**config.mk**
```make
export PLATFORM = asap7
export DESIGN_NAME = mem_lsu
export DESIGN_NICKNAME = d
export VERILOG_FILES = /design/src/rtl/mem_lsu.sv
export SDC_FILE = /design/constraint.sdc
export NUM_CORES = 1
export LEC_CHECK = 0
export CORE_ASPECT_RATIO = 0.5
export CORE_UTILIZATION = 30
export CORNER = BC
export CTS_BUF_LIST = BUFx8_ASAP7_75t_R
export DETAILED_ROUTE_END_ITERATION = 10
export DONT_BUFFER_PORTS = 1
export GPL_ROUTABILITY_DRIVEN = 0
export PLACE_DENSITY = 0.52
export SYNTH_ARGS = -nofsm -noshare
export SYNTH_HDL_FRONTEND = slang
export SYNTH_SLANG_ARGS = --single-unit
```
**constraint.sdc**
```tcl
# times in ps, capacitances in fF
create_clock -name clock -period 400 [get_ports clock]
set_clock_uncertainty 15 [all_clocks]
set_input_delay 0 -clock clock [delete_from_list [all_inputs] [get_ports clock]]
set_output_delay 0 -clock clock [all_outputs]
set_load 0.5 [all_outputs]
```
**src/rtl/mem_lsu.sv**
```systemverilog
// mem_lsu: load/store initiator for the mem block. Aligned requests take one mem beat;
// misaligned half/word requests are split into byte beats and reassembled.
package mem_lsu_pkg;
    localparam logic [1:0] SIZE_BYTE = 2'b00;
    localparam logic [1:0] SIZE_HALF = 2'b01;
    localparam logic [1:0] SIZE_WORD = 2'b10;
    localparam logic [1:0] SIZE_RSVD = 2'b11;

    typedef struct packed {
        logic [1:0] access_size;
        logic       unsigned_access;
        logic       read_write;
    } mem_params_t;
endpackage

module mem_lsu
    import mem_lsu_pkg::*;
#(
    parameter bit SPLIT_MISALIGNED = 1'b1
) (
    input  logic        clock,
    input  logic        reset,
    input  logic        req_valid,
    output logic        req_ready,
    input  logic [31:0] req_addr,
    input  logic [31:0] req_wdata,
    input  logic [1:0]  req_size,
    input  logic        req_unsigned,
    input  logic        req_write,
    output logic        rsp_valid,
    output logic [31:0] rsp_rdata,
    output logic        rsp_fault,
    output logic [31:0] mem_address,
    output logic [31:0] mem_data_in,
    input  logic [31:0] mem_data_out,
    output mem_params_t mem_params
);
    localparam logic [1:0] IDLE   = 2'd0;
    localparam logic [1:0] ACCESS = 2'd1;
    localparam logic [1:0] SPLIT  = 2'd2;
    localparam logic [1:0] RESP   = 2'd3;

    logic [1:0]  state;
    logic [31:0] addr_q;
    logic [31:0] wdata_q;
    logic [1:0]  size_q;
    logic        unsigned_q;
    logic        write_q;
    logic        fault_q;
    logic [1:0]  beat;
    logic [31:0] result;

    logic        misaligned;
    logic        last_beat;
    logic [4:0]  beat_shift;
    logic [31:0] wdata_shifted;
    logic [31:0] merged;

    always_comb begin
        case (req_size)
            SIZE_HALF: misaligned = req_addr[0];
            SIZE_WORD: misaligned = |req_addr[1:0];
            default:   misaligned = 1'b0;
        endcase
    end

    assign beat_shift    = {beat, 3'b000};
    assign last_beat     = (size_q == SIZE_HALF) ? (beat == 2'd1) : (beat == 2'd3);
    assign wdata_shifted = wdata_q >> beat_shift;

    // Byte beats fill the result LSB-first; a split half is extended from bit 15 on its final beat.
    always_comb begin
        merged = (result & ~(32'h0000_00FF << beat_shift))
               | ({24'd0, mem_data_out[7:0]} << beat_shift);
        if (last_beat && size_q == SIZE_HALF) begin
            merged[31:16] = unsigned_q ? 16'd0 : {16{merged[15]}};
        end
    end

    assign req_ready = (state == IDLE);
    assign rsp_valid = (state == RESP);
    assign rsp_rdata = rsp_valid ? result : 32'd0;
    assign rsp_fault = rsp_valid & fault_q;

    // Outside a beat the port idles as a word read of address 0, so mem never sees a stray write.
    always_comb begin
        mem_address = 32'd0;
        mem_data_in = 32'd0;
        mem_params  = '{access_size: SIZE_WORD, unsigned_access: 1'b0, read_write: 1'b1};
        case (state)
            ACCESS: begin
                mem_address = addr_q;
                mem_data_in = wdata_q;
                mem_params  = '{access_size: size_q, unsigned_access: unsigned_q,
                                read_write: ~write_q};
            end
            SPLIT: begin
                mem_address = addr_q + {30'd0, beat};
                mem_data_in = {24'd0, wdata_shifted[7:0]};
                mem_params  = '{access_size: SIZE_BYTE, unsigned_access: 1'b1,
                                read_write: ~write_q};
            end
            default: begin
            end
        endcase
    end

    always_ff @(posedge clock or negedge reset) begin
        if (!reset) begin
            state      <= IDLE;
            addr_q     <= 32'd0;
            wdata_q    <= 32'd0;
            size_q     <= SIZE_WORD;
            unsigned_q <= 1'b0;
            write_q    <= 1'b0;
            fault_q    <= 1'b0;
            beat       <= 2'd0;
            result     <= 32'd0;
        end else begin
            case (state)
                IDLE: begin
                    if (req_valid) begin
                        addr_q     <= req_addr;
                        wdata_q    <= req_wdata;
                        size_q     <= req_size;
                        unsigned_q <= req_unsigned;
                        write_q    <= req_write;
                        beat       <= 2'd0;
                        result     <= 32'd0;
                        fault_q    <= 1'b0;
                        if (req_size == SIZE_RSVD || (misaligned && !SPLIT_MISALIGNED)) begin
                            fault_q <= 1'b1;
                            state   <= RESP;
                        end else if (misaligned) begin
                            state <= SPLIT;
                        end else begin
                            state <= ACCESS;
                        end
                    end
                end
                ACCESS: begin
                    if (!write_q) begin
                        result <= mem_data_out;
                    end
                    state <= RESP;
                end
                SPLIT: begin
                    if (!write_q) begin
                        result <= merged;
                    end
                    if (last_beat) begin
                        state <= RESP;
                    end else begin
                        beat <= beat + 2'd1;
                    end
                end
                default: begin
                    state <= IDLE;
                end
            endcase
        end
    end
endmodule

```
# Yosys cells after proc, flatten, opt, wreduce, memory -nomap -nowiden
# Index checks and enable logic that the tools add are counted.
totals:
  inputBits: 103
  output_inout_bits: 103
  ff_bits: 105
  word_cells: 63
op_classes:
  reduce_logical: 9
  shifts: 3
  muxes: 21
  bitwise_logic: 5
  n_eq_ne: 14
  add_sub_neg: 2
ops:
  columns: ["op", "n"]
  rows:
  - ["32-bit two-way mux", 4]
  - ["32-bit case mux with 2 select lines", 2]
  - ["32-bit case mux with 3 select lines", 1]
  - ["32-bit by 2-bit adder with 32-bit output", 1]
  - ["32-bit bitwise AND", 1]
  - ["16-bit two-way mux", 2]
  - ["32-bit NOT", 1]
  - ["32-bit bitwise OR", 1]
  - ["8-bit by 5-bit left shift with 32-bit output", 1]
  - ["8-bit by 5-bit left shift with 32-bit output, first input constant", 1]
  - ["32-bit by 5-bit >> shifter with 8-bit output", 1]
  - ["2-bit two-way mux", 6]
  - ["2-bit == test, second input constant", 5]
  - ["2-bit != test, second input constant", 5]
  - ["2-bit by 1-bit == test with 1-bit output, second input constant", 4]
  - ["4-bit case mux with 2 select lines", 1]
  - ["2-bit case mux with 3 select lines", 1]
  - ["2-bit case mux with 2 select lines", 1]
  - ["2-bit AND reduction", 2]
  - ["4-bit AND reduction", 1]
  - ["3-bit AND reduction", 1]
  - ["3-bit nonzero test", 1]
  - ["2-bit by 1-bit adder with 2-bit output, second input constant", 1]
  - ["2-bit logical NOT", 1]
  - ["7 further kinds", 8]

# Longest topological paths before layout
# Gate-level depths: netlist (run 1).
logic_depth:
  word_depth: 8
  depth_mapped: 10
  ltp_nobuf: 8

# Worst setup path after synthesis (run 1)
# No wires, ideal clock.
synth_path:
  path_type: "reg2out"
  start: "register beat[1]"
  end: "output port mem_address[18]"
  slack_ps: 87.1
  required_time_ps: 385.0
  arrival_ps: 297.9
  stages_incl_launch_ff: 10
  path_buffers: 2
  cell_sequence: "DFFASRHQNx1 INVx1 BUFx2 BUFx2 FAx1 OR3x2 OR5x1 OR5x1 XOR2x2 AND2x4"
synth_via:
  elab_chain_len: 2
synth_rtl:
  columns: ["element", "line_no", "rtl"]
  rows:
  - ["start: declaration", "50", "logic [1:0] beat;"]
  - ["start signal: assignment", "154", "beat <= beat + 2'd1;"]
  - ["32-bit by 2-bit adder with 32-bit output", "98", "mem_address = addr_q + {30'd0, beat};"]
  - ["32-bit case mux with 2 select lines", "90", "case (state)"]
  - ["end: declaration", "33", "output logic [31:0] mem_address,"]
# No other way between the ends.

# Final worst setup path (run 1)
layout_path:
  start: "register state[0]"
  end: "register result[22]"
layout_via:
  elab_chain_len: 3
layout_rtl:
  columns: ["element", "line_no", "rtl"]
  rows:
  - ["start: declaration", "43", "logic [1:0] state;"]
  - ["start signal: assignment", "110", "state <= IDLE;"]
  - ["start signal: assignment", "133", "state <= RESP;"]
  - ["start signal: assignment", "135", "state <= SPLIT;"]
  - ["2-bit by 1-bit == test with 1-bit output (tied with other cells)", "120", "case (state)"]
  - ["2-bit != test (no line) / 3-bit nonzero test (equally long branches)", null, null]
  - ["4-bit AND reduction (no line)", null, null]
  - ["end signal: assignment", "143", "result <= mem_data_out;"]
  - ["end signal: assignment", "149", "result <= merged;"]
  - ["end: declaration", "51", "logic [31:0] result;"]
# Several ways; a longest one is shown, not always the timed one.
# A chain may end at the register's enable or synchronous reset.

==> impl_metrics.json, run 1 <==
{
  "utilization_pct": 42.2,
  "final_common_cell": "BUFx2",
  "die_y_um": 14.7,
  "cts.clk_slew.worst_paths_ps": 17,
  "reg2reg_to": "result[22]",
  "setup-tns-final_ps": 0,
  "hold-worst-slack_ps": -35.5,
  "critPathLaunchType": "flip-flop",
  "power_leakage_nw": 63.9,
  "wirelength_mm": 2.89,
  "antenna_left": 0,
  "cts_buffers": 9,
  "crit_arrival_ps": 380,
  "area_growth_pct": 37.6,
  "status": "finished with violations",
  "dr.pass1.iters": 4,
  "critPathKind": "reg2reg",
  "synth.top_cell.area_share_pct": 41.4,
  "end_kind": "flip-flop",
  "synth_comb_area_leader": "simple AND/OR/NAND/NOR gates",
  "cpMaxStageDelayCell": "AOI22x1",
  "clkLatencyLatePin_ps": 45,
  "rrSetupSlack_ps": 36,
  "io_pins": 206,
  "coreArea_um2": 314,
  "setup_slack_ps": 36.2,
  "slew_violations": 0,
  "drcViolationCount": 0,
  "synth-compound-area-share_pct": 23.0,
  "yosysWarnings": 1,
  "seq_area_um2": 39.8,
  "period_minus_slack_ps": 364,
  "ir_drop_mv": 5.36,
  "ys_seq_area_share_pct": 41.4,
  "die_area_um2": 401,
  "hp-start": "req_addr[2]",
  "cts_num_sinks": 105,
  "whs_path_depth": 3,
  "grt_max_degree": 106,
  "p_per_area_nw_per_um2": 23300,
  "synth_area_um2": 96.2,
  "start_util_pct": 30.7,
  "rr_worst_depth": 8,
  "synth-simple-area-share_pct": 24.9,
  "worstPathRequired_ps": 417,
  "final_hold_viol_count": 66,
  "grt_use_total_pct": 8.20,
  "worstMarginPinSlew_ps": 203,
  "cp_common_cell": "BUFx2",
  "pre_cts_ws_ps": 67.7,
  "syn_inst": 702,
  "rows": 46,
  "max_freq_mhz": 2750,
  "vias": 8695,
  "htreeDepth": 3,
  "multi_input_area_um2": 50.0,
  "path_cells": "BUFx3, INVx1, AND2x2, AOI22x1, AO221x1, BUFx2, OA21x2, BUFx2",
  "nets": 1264,
  "syn_avg_cell_area_um2": 0.137,
  "num_antenna_cells": 0,
  "yosysTopAreaCell": "DFFASRHQNx1",
  "overflow": 0,
  "grt_pass1_wl_mm": 4.03,
  "hold_path.class": "in2reg",
  "cts_buffer_depth": 2,
  "maxSlewHeadroom_pct": 36.7,
  "post-route-period-util_pct": 91.0,
  "synthTopCellsByArea": "DFFASRHQNx1, NOR2x1, AO21x1, BUFx2, AND2x2",
  "maxCapViolCount": 0,
  "synth-seq-cells": 105,
  "synth_xor_area_share_pct": 3.50,
  "synth_fa_ha_area_share_pct": 0.348,
  "port_buffers": 0,
  "vias_per_cell": 6.79,
  "setup-violations-final": 0,
  "hold_end": "addr_q[2]",
  "cts_tree": "built",
  "drt-wirelength-per-cell_um": 2.26,
  "critical_path_peak_fanout": 29,
  "root_buffer": "BUFx8",
  "violations": "hold timing",
  "first_global_vias": 7305,
  "yosysUniqueCellTypes": 31,
  "drt_iter0_markers": 160,
  "rsz0062_at_grt": "false",
  "hpwl_mm": 1.93,
  "die_x_um": 27.3,
  "regToRegStartpoint": "state[0]",
  "n_fill_cell": 1604,
  "drive_above_1_share_pct": 44.7,
  "most-common-layout-cells": "BUFx2, NOR2x1, DFFASRHQNx1, TIEHIx1, AO21x1",
  "cpPeakStageDelay_ps": 87
}
==> repair_timing <==
item	in CTS	in global routing
hold buffers	180	214
setup buffers	0	0
endpoints found under the setup margin	0	0
hold endpoints to repair	208	103
==> flip-flops by register name, summed over array words and instances, names as in the netlist <==
name        cells
size_q          2
beat            2
write_q         1
fault_q         1
result         32
addr_q         32
state           2
wdata_q        32
unsigned_q      1
==> cell usage after synthesis, drive strengths merged <==
cell type,number
DFFASRHQN,105
NAND2,16
OAI22,20
AOI21,3
OR2,8
AND3,20
AND4,1
OR3,28
INV,46
BUF,60
AO221,24
OR5,8
AOI22,9
FA,1
OAI21,10
OA21,21
NOR2,113
AO21,93
AND2,48
OR4,23
XNOR2,3
AO22,1
XOR2,18
AOI211,1
MAJ,1
TIEHI,1
AO32,20
==> area by class of cell <==
| type | count | share of cell area, % |
|---|---|---|
| multi-input combinational | 490 | 37.7 |
| sequential | 105 | 30.1 |
| timing repair buffer | 403 | 22.5 |
| tie | 105 | 3.47 |
| tap | 116 | 2.56 |
| inverter | 46 | 1.52 |
| clock buffer | 9 | 1.19 |
| clock inverter | 7 | 0.980 |
==> cells by family (layout without fill, tap and decap cells) <==
group / Yosys count / in the layout
buf+inv: 106 / 465
xor+xnor: 21 / 21
fa+ha+maj: 2 / 2
compound gates: 202 / 202
flops: 105 / 105
simple gates: 265 / 265
other cells: 1 / 105
==> per-layer routing <==
layer | wire length (um) | up-vias | GRT usage [%] | part of all wire [%]
M7 | 0 | - | 0 | 0
M6 | 0 | 0 | 0 | 0
M5 | 174 | 0 | 3.64 | 6.0
M4 | 251 | 193 | 3.02 | 8.7
M3 | 1500 | 572 | 16.7 | 52
M2 | 964 | 4677 | 16.7 | 33
M1 | - | 3253 | - | -
==> power breakdown <==
part	total, mW	switching [mW]	internal (mW)
clock network	0.278	0.162	0.116
registers	0.902	0.243	0.659
logic	1.90	0.826	1.07
==> worst max-delay path by stage <==
| stage | endpoint | cells after the start | start | slack, ps |
|---|---|---|---|---|
| 6_report | result[22] | 8 | state[0] | 36 |
| 5_1_grt | result[25] | 8 | state[0] | 25 |
| 4_1_cts | mem_address[21] | 8 | beat[1] | 48 |
| 3_5_place_dp | result[20] | 6 | state[0] | 68 |
| 3_3_place_gp | result[21] | 6 | state[0] | 69 |
| 2_1_floorplan | mem_address[18] | 9 | beat[1] | 87 |
==> per-stage QoR <==
| step | instances | power (mW) | instance area, um^2 | hold WS [ps] |
|---|---|---|---|---|
| final | 1281 | 3.08 | 132 | -35.5 |
| after CTS | 1067 | 2.73 | 117 | -50.9 |
| after floorplan | 806 | 2.10 | 101 | -40.8 |
| after detailed placement | 871 | 2.23 | 101 | -27.4 |
| after global placement | 871 | 2.22 | 101 | -26.2 |
| after global routing | 1281 | 3.20 | 132 | -38.4 |
==> critical path, delay by kind of cell (launching register included) <==
| kind | cells | cell delay, ps |
|---|---|---|
| compound gates | 3 | 136 |
| buf+inv | 4 | 87 |
| flops | 1 | 40 |
| simple gates | 1 | 49 |
(Power assumes the default switching activity.)
==> run 2: changes to the inputs <==
--- a/config.mk
+++ b/config.mk
@@ -5,6 +5,8 @@
 export SDC_FILE = /design/constraint.sdc
 export NUM_CORES = 1
 export LEC_CHECK = 0
+export CELL_PAD_IN_SITES_DETAIL_PLACEMENT = 0
+export CELL_PAD_IN_SITES_GLOBAL_PLACEMENT = 1
 export CORE_ASPECT_RATIO = 0.5
 export CORE_UTILIZATION = 30
 export CORNER = BC
@@ -12,7 +14,8 @@
 export DETAILED_ROUTE_END_ITERATION = 10
 export DONT_BUFFER_PORTS = 1
 export GPL_ROUTABILITY_DRIVEN = 0
-export PLACE_DENSITY = 0.52
+export PLACE_DENSITY = 0.61
+export SLEW_MARGIN = 5
 export SYNTH_ARGS = -nofsm -noshare
 export SYNTH_HDL_FRONTEND = slang
 export SYNTH_SLANG_ARGS = --single-unit
==> constraint.sdc (replaced) <==
# times in ps, capacitances in fF
create_clock -name clock -period 390 [get_ports clock]
set_clock_uncertainty 15 [all_clocks]
set_input_delay 0 -clock clock [delete_from_list [all_inputs] [get_ports clock]]
set_output_delay 0 -clock clock [all_outputs]
set_load 0.5 [all_outputs]
==> run 2 against run 1 <==
Largest power group unchanged. Combinational power is 3% higher. The run still ends with hold timing unresolved. Clock power is 7% higher. Critical endpoint is now result[18]. Sequential share of layout area is 0.076 points lower. Utilization is 0.11 points higher. Die area stayed put.
==> impl_metrics.json, run 2 (synthesized netlist as in run 1, its figures left out) <==
{
  "final_common_cell": "BUFx2",
  "total_power_mw": 3.18,
  "cts_num_sinks": 105,
  "drt_iter0_markers": 190,
  "end_kind": "flip-flop",
  "die_y_um": 14.7,
  "ir_drop_mv": 6.92,
  "n_fill_cell": 1613,
  "violations": "hold timing",
  "hold_path.class": "in2reg",
  "htreeDepth": 3,
  "hold-worst-slack_ps": -37.1,
  "critical_path_peak_fanout": 29,
  "postCtsSetupBuffers": 0,
  "path_cells": "BUFx3, INVx1, AND2x2, AOI22x1, AO221x1, BUFx2, OA21x2, BUFx2",
  "post-route-period-util_pct": 94.4,
  "final_hold_viol_count": 66,
  "status": "finished with violations",
  "m2Wirelength_mm": 1.04,
  "first_global_vias": 7323,
  "start_util_pct": 30.7,
  "crit_arrival_ps": 387,
  "setup-violations-final": 0,
  "grt_use_total_pct": 8.43,
  "dr.pass1.iters": 4,
  "wl_m4_um": 233,
  "grt_max_degree": 106,
  "critPathLaunchType": "flip-flop",
  "cpPeakStageDelay_ps": 85,
  "max_freq_mhz": 2720,
  "vias_per_cell": 6.91,
  "area_growth_pct": 37.9,
  "die_x_um": 27.3,
  "cts_tree": "built",
  "rrSetupSlack_ps": 22,
  "reg.largest.list": "addr_q (32), result (32), wdata_q (32)",
  "cts_buffer_depth": 2,
  "num_antenna_cells": 0,
  "drcViolationCount": 0,
  "most-common-layout-cells": "BUFx2, NOR2x1, DFFASRHQNx1, TIEHIx1, AO21x1",
  "port_buffers": 0,
  "grt_pass1_wl_mm": 4.17,
  "cts_buffers": 9,
  "drt-wirelength-per-cell_um": 2.29,
  "wirelength_mm": 2.94,
  "rsz0062_at_grt": "false",
  "io_pins": 206,
  "power_leakage_nw": 64.1,
  "coreArea_um2": 314,
  "overflow": 0,
  "critPathKind": "reg2reg",
  "worstPathRequired_ps": 409,
  "maxCapViolCount": 0,
  "m3_length_mm": 1.48,
  "setup-tns-final_ps": 0,
  "path_buf_inv": 4,
  "clkLatencyLatePin_ps": 47,
  "antenna_left": 0,
  "rows": 46,
  "drive_above_1_share_pct": 44.7,
  "cpMaxStageDelayCell": "AOI22x1",
  "cp_common_cell": "BUFx2",
  "cts.clk_slew.worst_paths_ps": 21,
  "p_per_area_nw_per_um2": 23900,
  "slew_violations": 0,
  "root_buffer": "BUFx8",
  "nets": 1264,
  "period_minus_slack_ps": 368,
  "critPathTopFamily": "compound AO/OA/AOI/OAI gates",
  "vias": 8856,
  "hpwl_mm": 1.93,
  "maxSlewHeadroom_pct": 36.6,
  "die_area_um2": 401,
  "worstMarginPinSlew_ps": 203
}
-- run 2: changes by cell type in the layout (fill, tap and decap cells not counted) --
cell	change
BUFx6f	+1
BUFx3	-1
CKINVDCx8	+1
CKINVDCx6p67	+1
CKINVDCx5p33	-1
INVx3	-1
-- run 2: report_power, final --
group	internal [mW]	switching [mW]
registers	0.675	0.250
clock network	0.122	0.175
logic	1.10	0.852
-- run 2: metrics by stage --
stage	worst slack, ps	instances	instance area [um^2]	utilization, %	hold slack [ps]
finish	21.8	1281	133	42.3	-37.1
global route	10.6	1281	133	42.3	-38.6
CTS	44.3	1067	117	37.3	-51.2
detailed placement	57.8	871	101	32.1	-24.0
global placement	59.7	871	101	32.1	-25.7
floorplan	77.1	806	101	-	-40.8
-- run 2: routing by layer --
layer / GRT usage, % / up-vias / part of all wire, %
M1: - / 3253 / -
M2: 17.9 / 4868 / 36
M3: 16.7 / 545 / 50
M4: 3.14 / 190 / 7.9
M5: 3.50 / 0 / 6.3
M6: 0 / 0 / 0
M7: 0 / - / 0
-- run 2: repair_timing --
action,4_1_cts,5_1_grt
setup endpoints to repair,0,0
endpoints found under the hold margin,208,105
hold buffers,180,214
-- run 2: final timing paths --
kind | start | depth (start not counted) | to
worst max-delay path | state[0] | 8 | result[18]
worst min-delay path | req_wdata[8] | 3 | wdata_q[8]
worst min register to register | result[15] | 2 | result[15]
max in group asynchronous | reset | 6 | size_q[1]
worst max register to register | state[0] | 8 | result[18]
min in group asynchronous | reset | 6 | addr_q[18]
-- run 2: worst min-delay path, cell delays in order --
cell	delay (ps)
BUFx2	10
AO21x1	14
BUFx2	13
-- run 2: layout make-up --
cell class | instances | area, um^2 | share of cell area (%)
Tap cell | 116 | 3.38 | 2.55
Sequential cell | 105 | 39.8 | 30.0
Inverter | 46 | 2.01 | 1.52
Clock inverter | 7 | 1.57 | 1.19
Timing Repair Buffer | 403 | 29.8 | 22.5
Clock buffer | 9 | 1.57 | 1.19
Tie cell | 105 | 4.59 | 3.46
Multi-Input combinational cell | 490 | 50.0 | 37.6
==> run 3: changes to the inputs <==
--- a/config.mk
+++ b/config.mk
@@ -8,13 +8,13 @@
 export CELL_PAD_IN_SITES_DETAIL_PLACEMENT = 0
 export CELL_PAD_IN_SITES_GLOBAL_PLACEMENT = 1
 export CORE_ASPECT_RATIO = 0.5
-export CORE_UTILIZATION = 30
+export CORE_UTILIZATION = 51
 export CORNER = BC
 export CTS_BUF_LIST = BUFx8_ASAP7_75t_R
 export DETAILED_ROUTE_END_ITERATION = 10
 export DONT_BUFFER_PORTS = 1
 export GPL_ROUTABILITY_DRIVEN = 0
-export PLACE_DENSITY = 0.61
+export PLACE_DENSITY = 0.9
 export SLEW_MARGIN = 5
 export SYNTH_ARGS = -nofsm -noshare
 export SYNTH_HDL_FRONTEND = slang
==> run 3 against run 2 <==
The run still ends with hold timing unresolved. Non-clock buffer count fell by 20. Clock-buffer cell count up 2. Final cell count decreased by 5.2%. Register-to-register slack better by 33 ps. First-iteration DRC count is 66% higher. Via count fell by 1.6%. Sequential cell count did not move. Hold slack improved by 2.6 ps. Critical path type is now reg2out. Critical endpoint is now mem_address[21]. Largest cell class unchanged. Highest routed layer unchanged.
==> impl_metrics.json, run 3 (synthesized netlist as in run 1, its figures left out) <==
{
  "status": "finished with violations",
  "coreArea_um2": 183,
  "worstPathRequired_ps": 375,
  "postCtsSetupBuffers": 0,
  "cpMaxStageDelayCell": "DFFASRHQNx1",
  "maxCapViolCount": 0,
  "regToRegStartpoint": "state[0]",
  "violations": "hold timing",
  "final_hold_viol_count": 69,
  "reg.largest.list": "addr_q (32), result (32), wdata_q (32)",
  "end_kind": "output pin",
  "ir_drop_mv": 6.68,
  "hold_path.class": "in2reg",
  "drt-wirelength-per-cell_um": 2.20,
  "rsz0062_at_grt": "false",
  "root_buffer": "BUFx8",
  "worstMarginPinSlew_ps": 187,
  "nets": 1244,
  "utilization_pct": 70.4,
  "max_freq_mhz": 2920,
  "critPathKind": "reg2out",
  "die_area_um2": 251,
  "critical_path_peak_fanout": 15,
  "slew_violations": 0,
  "vias": 8718,
  "post-route-period-util_pct": 87.7,
  "vias_per_cell": 7.18,
  "grt_max_degree": 106,
  "worstSetupStartpoint": "addr_q[0]",
  "io_pins": 206,
  "port_buffers": 0,
  "reg2reg_to": "result[23]",
  "setup-violations-final": 0,
  "rr_worst_depth": 7,
  "drive_above_1_share_pct": 43.7,
  "setup-tns-final_ps": 0,
  "cts_buffer_depth": 2,
  "clkLatencyLatePin_ps": 43,
  "drcViolationCount": 0,
  "n_fill_cell": 896,
  "cp-endpoint": "mem_address[21]",
  "grt_pass1_wl_mm": 3.72,
  "area_growth_pct": 34.0,
  "hold-worst-slack_ps": -34.4,
  "period_minus_slack_ps": 342,
  "cts.clk_slew.worst_paths_ps": 17,
  "cts_tree": "built",
  "overflow": 0,
  "cts_num_sinks": 105,
  "num_antenna_cells": 0,
  "crit_arrival_ps": 327,
  "p_per_area_nw_per_um2": 23900,
  "die_x_um": 21.4,
  "cp_common_cell": "OR3x2",
  "rrSetupSlack_ps": 55,
  "critPathLaunchType": "flip-flop",
  "rows": 35,
  "seq_area_um2": 39.8,
  "die_y_um": 11.7,
  "start_util_pct": 52.5,
  "drt_iter0_markers": 315,
  "antenna_left": 0,
  "cts_buffers": 9,
  "first_global_vias": 7191,
  "grt_use_total_pct": 11.6,
  "maxSlewHeadroom_pct": 41.5,
  "htreeDepth": 3,
  "cts_hold_buf": 170,
  "wirelength_mm": 2.68,
  "multi_input_area_um2": 50.0,
  "power_leakage_nw": 63.0,
  "final_common_cell": "BUFx2",
  "path_cells": "OR2x2, INVx1, FAx1, OR3x2, OR3x2, OR5x1, XOR2x2, AND2x2",
  "most-common-layout-cells": "BUFx2, NOR2x1, DFFASRHQNx1, TIEHIx1, AO21x1",
  "hpwl_mm": 1.66,
  "dr.pass1.iters": 4,
  "cpPeakStageDelay_ps": 54
}
-- run 3: worst min-delay path by stage --
stage	from	to	slack (ps)	cells after the start
after CTS	req_size[0]	size_q[0]	-48	2
after global routing	req_wdata[10]	wdata_q[10]	-34	3
after floorplan	reset	size_q[1]	-41	0
after detailed placement	reset	addr_q[21]	-30	0
after global placement	reset	addr_q[21]	-28	0
final	req_wdata[22]	wdata_q[22]	-34	3
-- run 3: cell type report --
type                    count  area share (%)
clock inverters             5           0.283
well taps                  70            1.58
clock buffers              11            1.49
tie cells                 105            3.56
inverters                  46            1.56
multi-input cells         490            38.7
flip-flops and latches    105            30.9
repair buffers            383            21.9
-- run 3: critical path: cells and delay by family, from the launching register on --
| family | cells | cell delay [ps] |
|---|---|---|
| buffers and inverters | 1 | 10 |
| flip-flops | 1 | 54 |
| adder cells (fa/ha/maj) | 1 | 24 |
| XOR/XNOR | 1 | 27 |
| AND/OR/NAND/NOR | 5 | 165 |
-- run 3: per-stage QoR --
step                instances  instance area, um^2  power (mW)  setup WS, ps
detailed placement        825                 99.2        2.26          92.0
floorplan                 806                  101        2.16          77.1
global route             1215                  129        3.18          38.9
CTS                      1011                  114        2.75          48.8
global placement          825                 99.2        2.24          97.9
finish                   1215                  129        3.08          47.8
-- run 3: where the power goes --
group / switching (mW) / internal [mW] / leakage, nW
Clock: 0.142 / 0.134 / 1.92
Combinational: 0.830 / 1.05 / 49.1
Sequential: 0.256 / 0.676 / 12.0
Total: 1.23 / 1.86 / 63.0
-- run 3: metal layers --
| metal | global-route usage [%] | share of wire (%) | vias up | wire length (um) |
|---|---|---|---|---|
| M1 | - | - | 3213 | - |
| M3 | 23.2 | 49 | 751 | 1320 |
| M4 | 4.61 | 13 | 165 | 350 |
| M2 | 25.5 | 32 | 4589 | 868 |
| M7 | 0 | 0 | - | 0 |
| M5 | 3.43 | 4.9 | 0 | 131 |
| M6 | 0 | 0 | 0 | 0 |
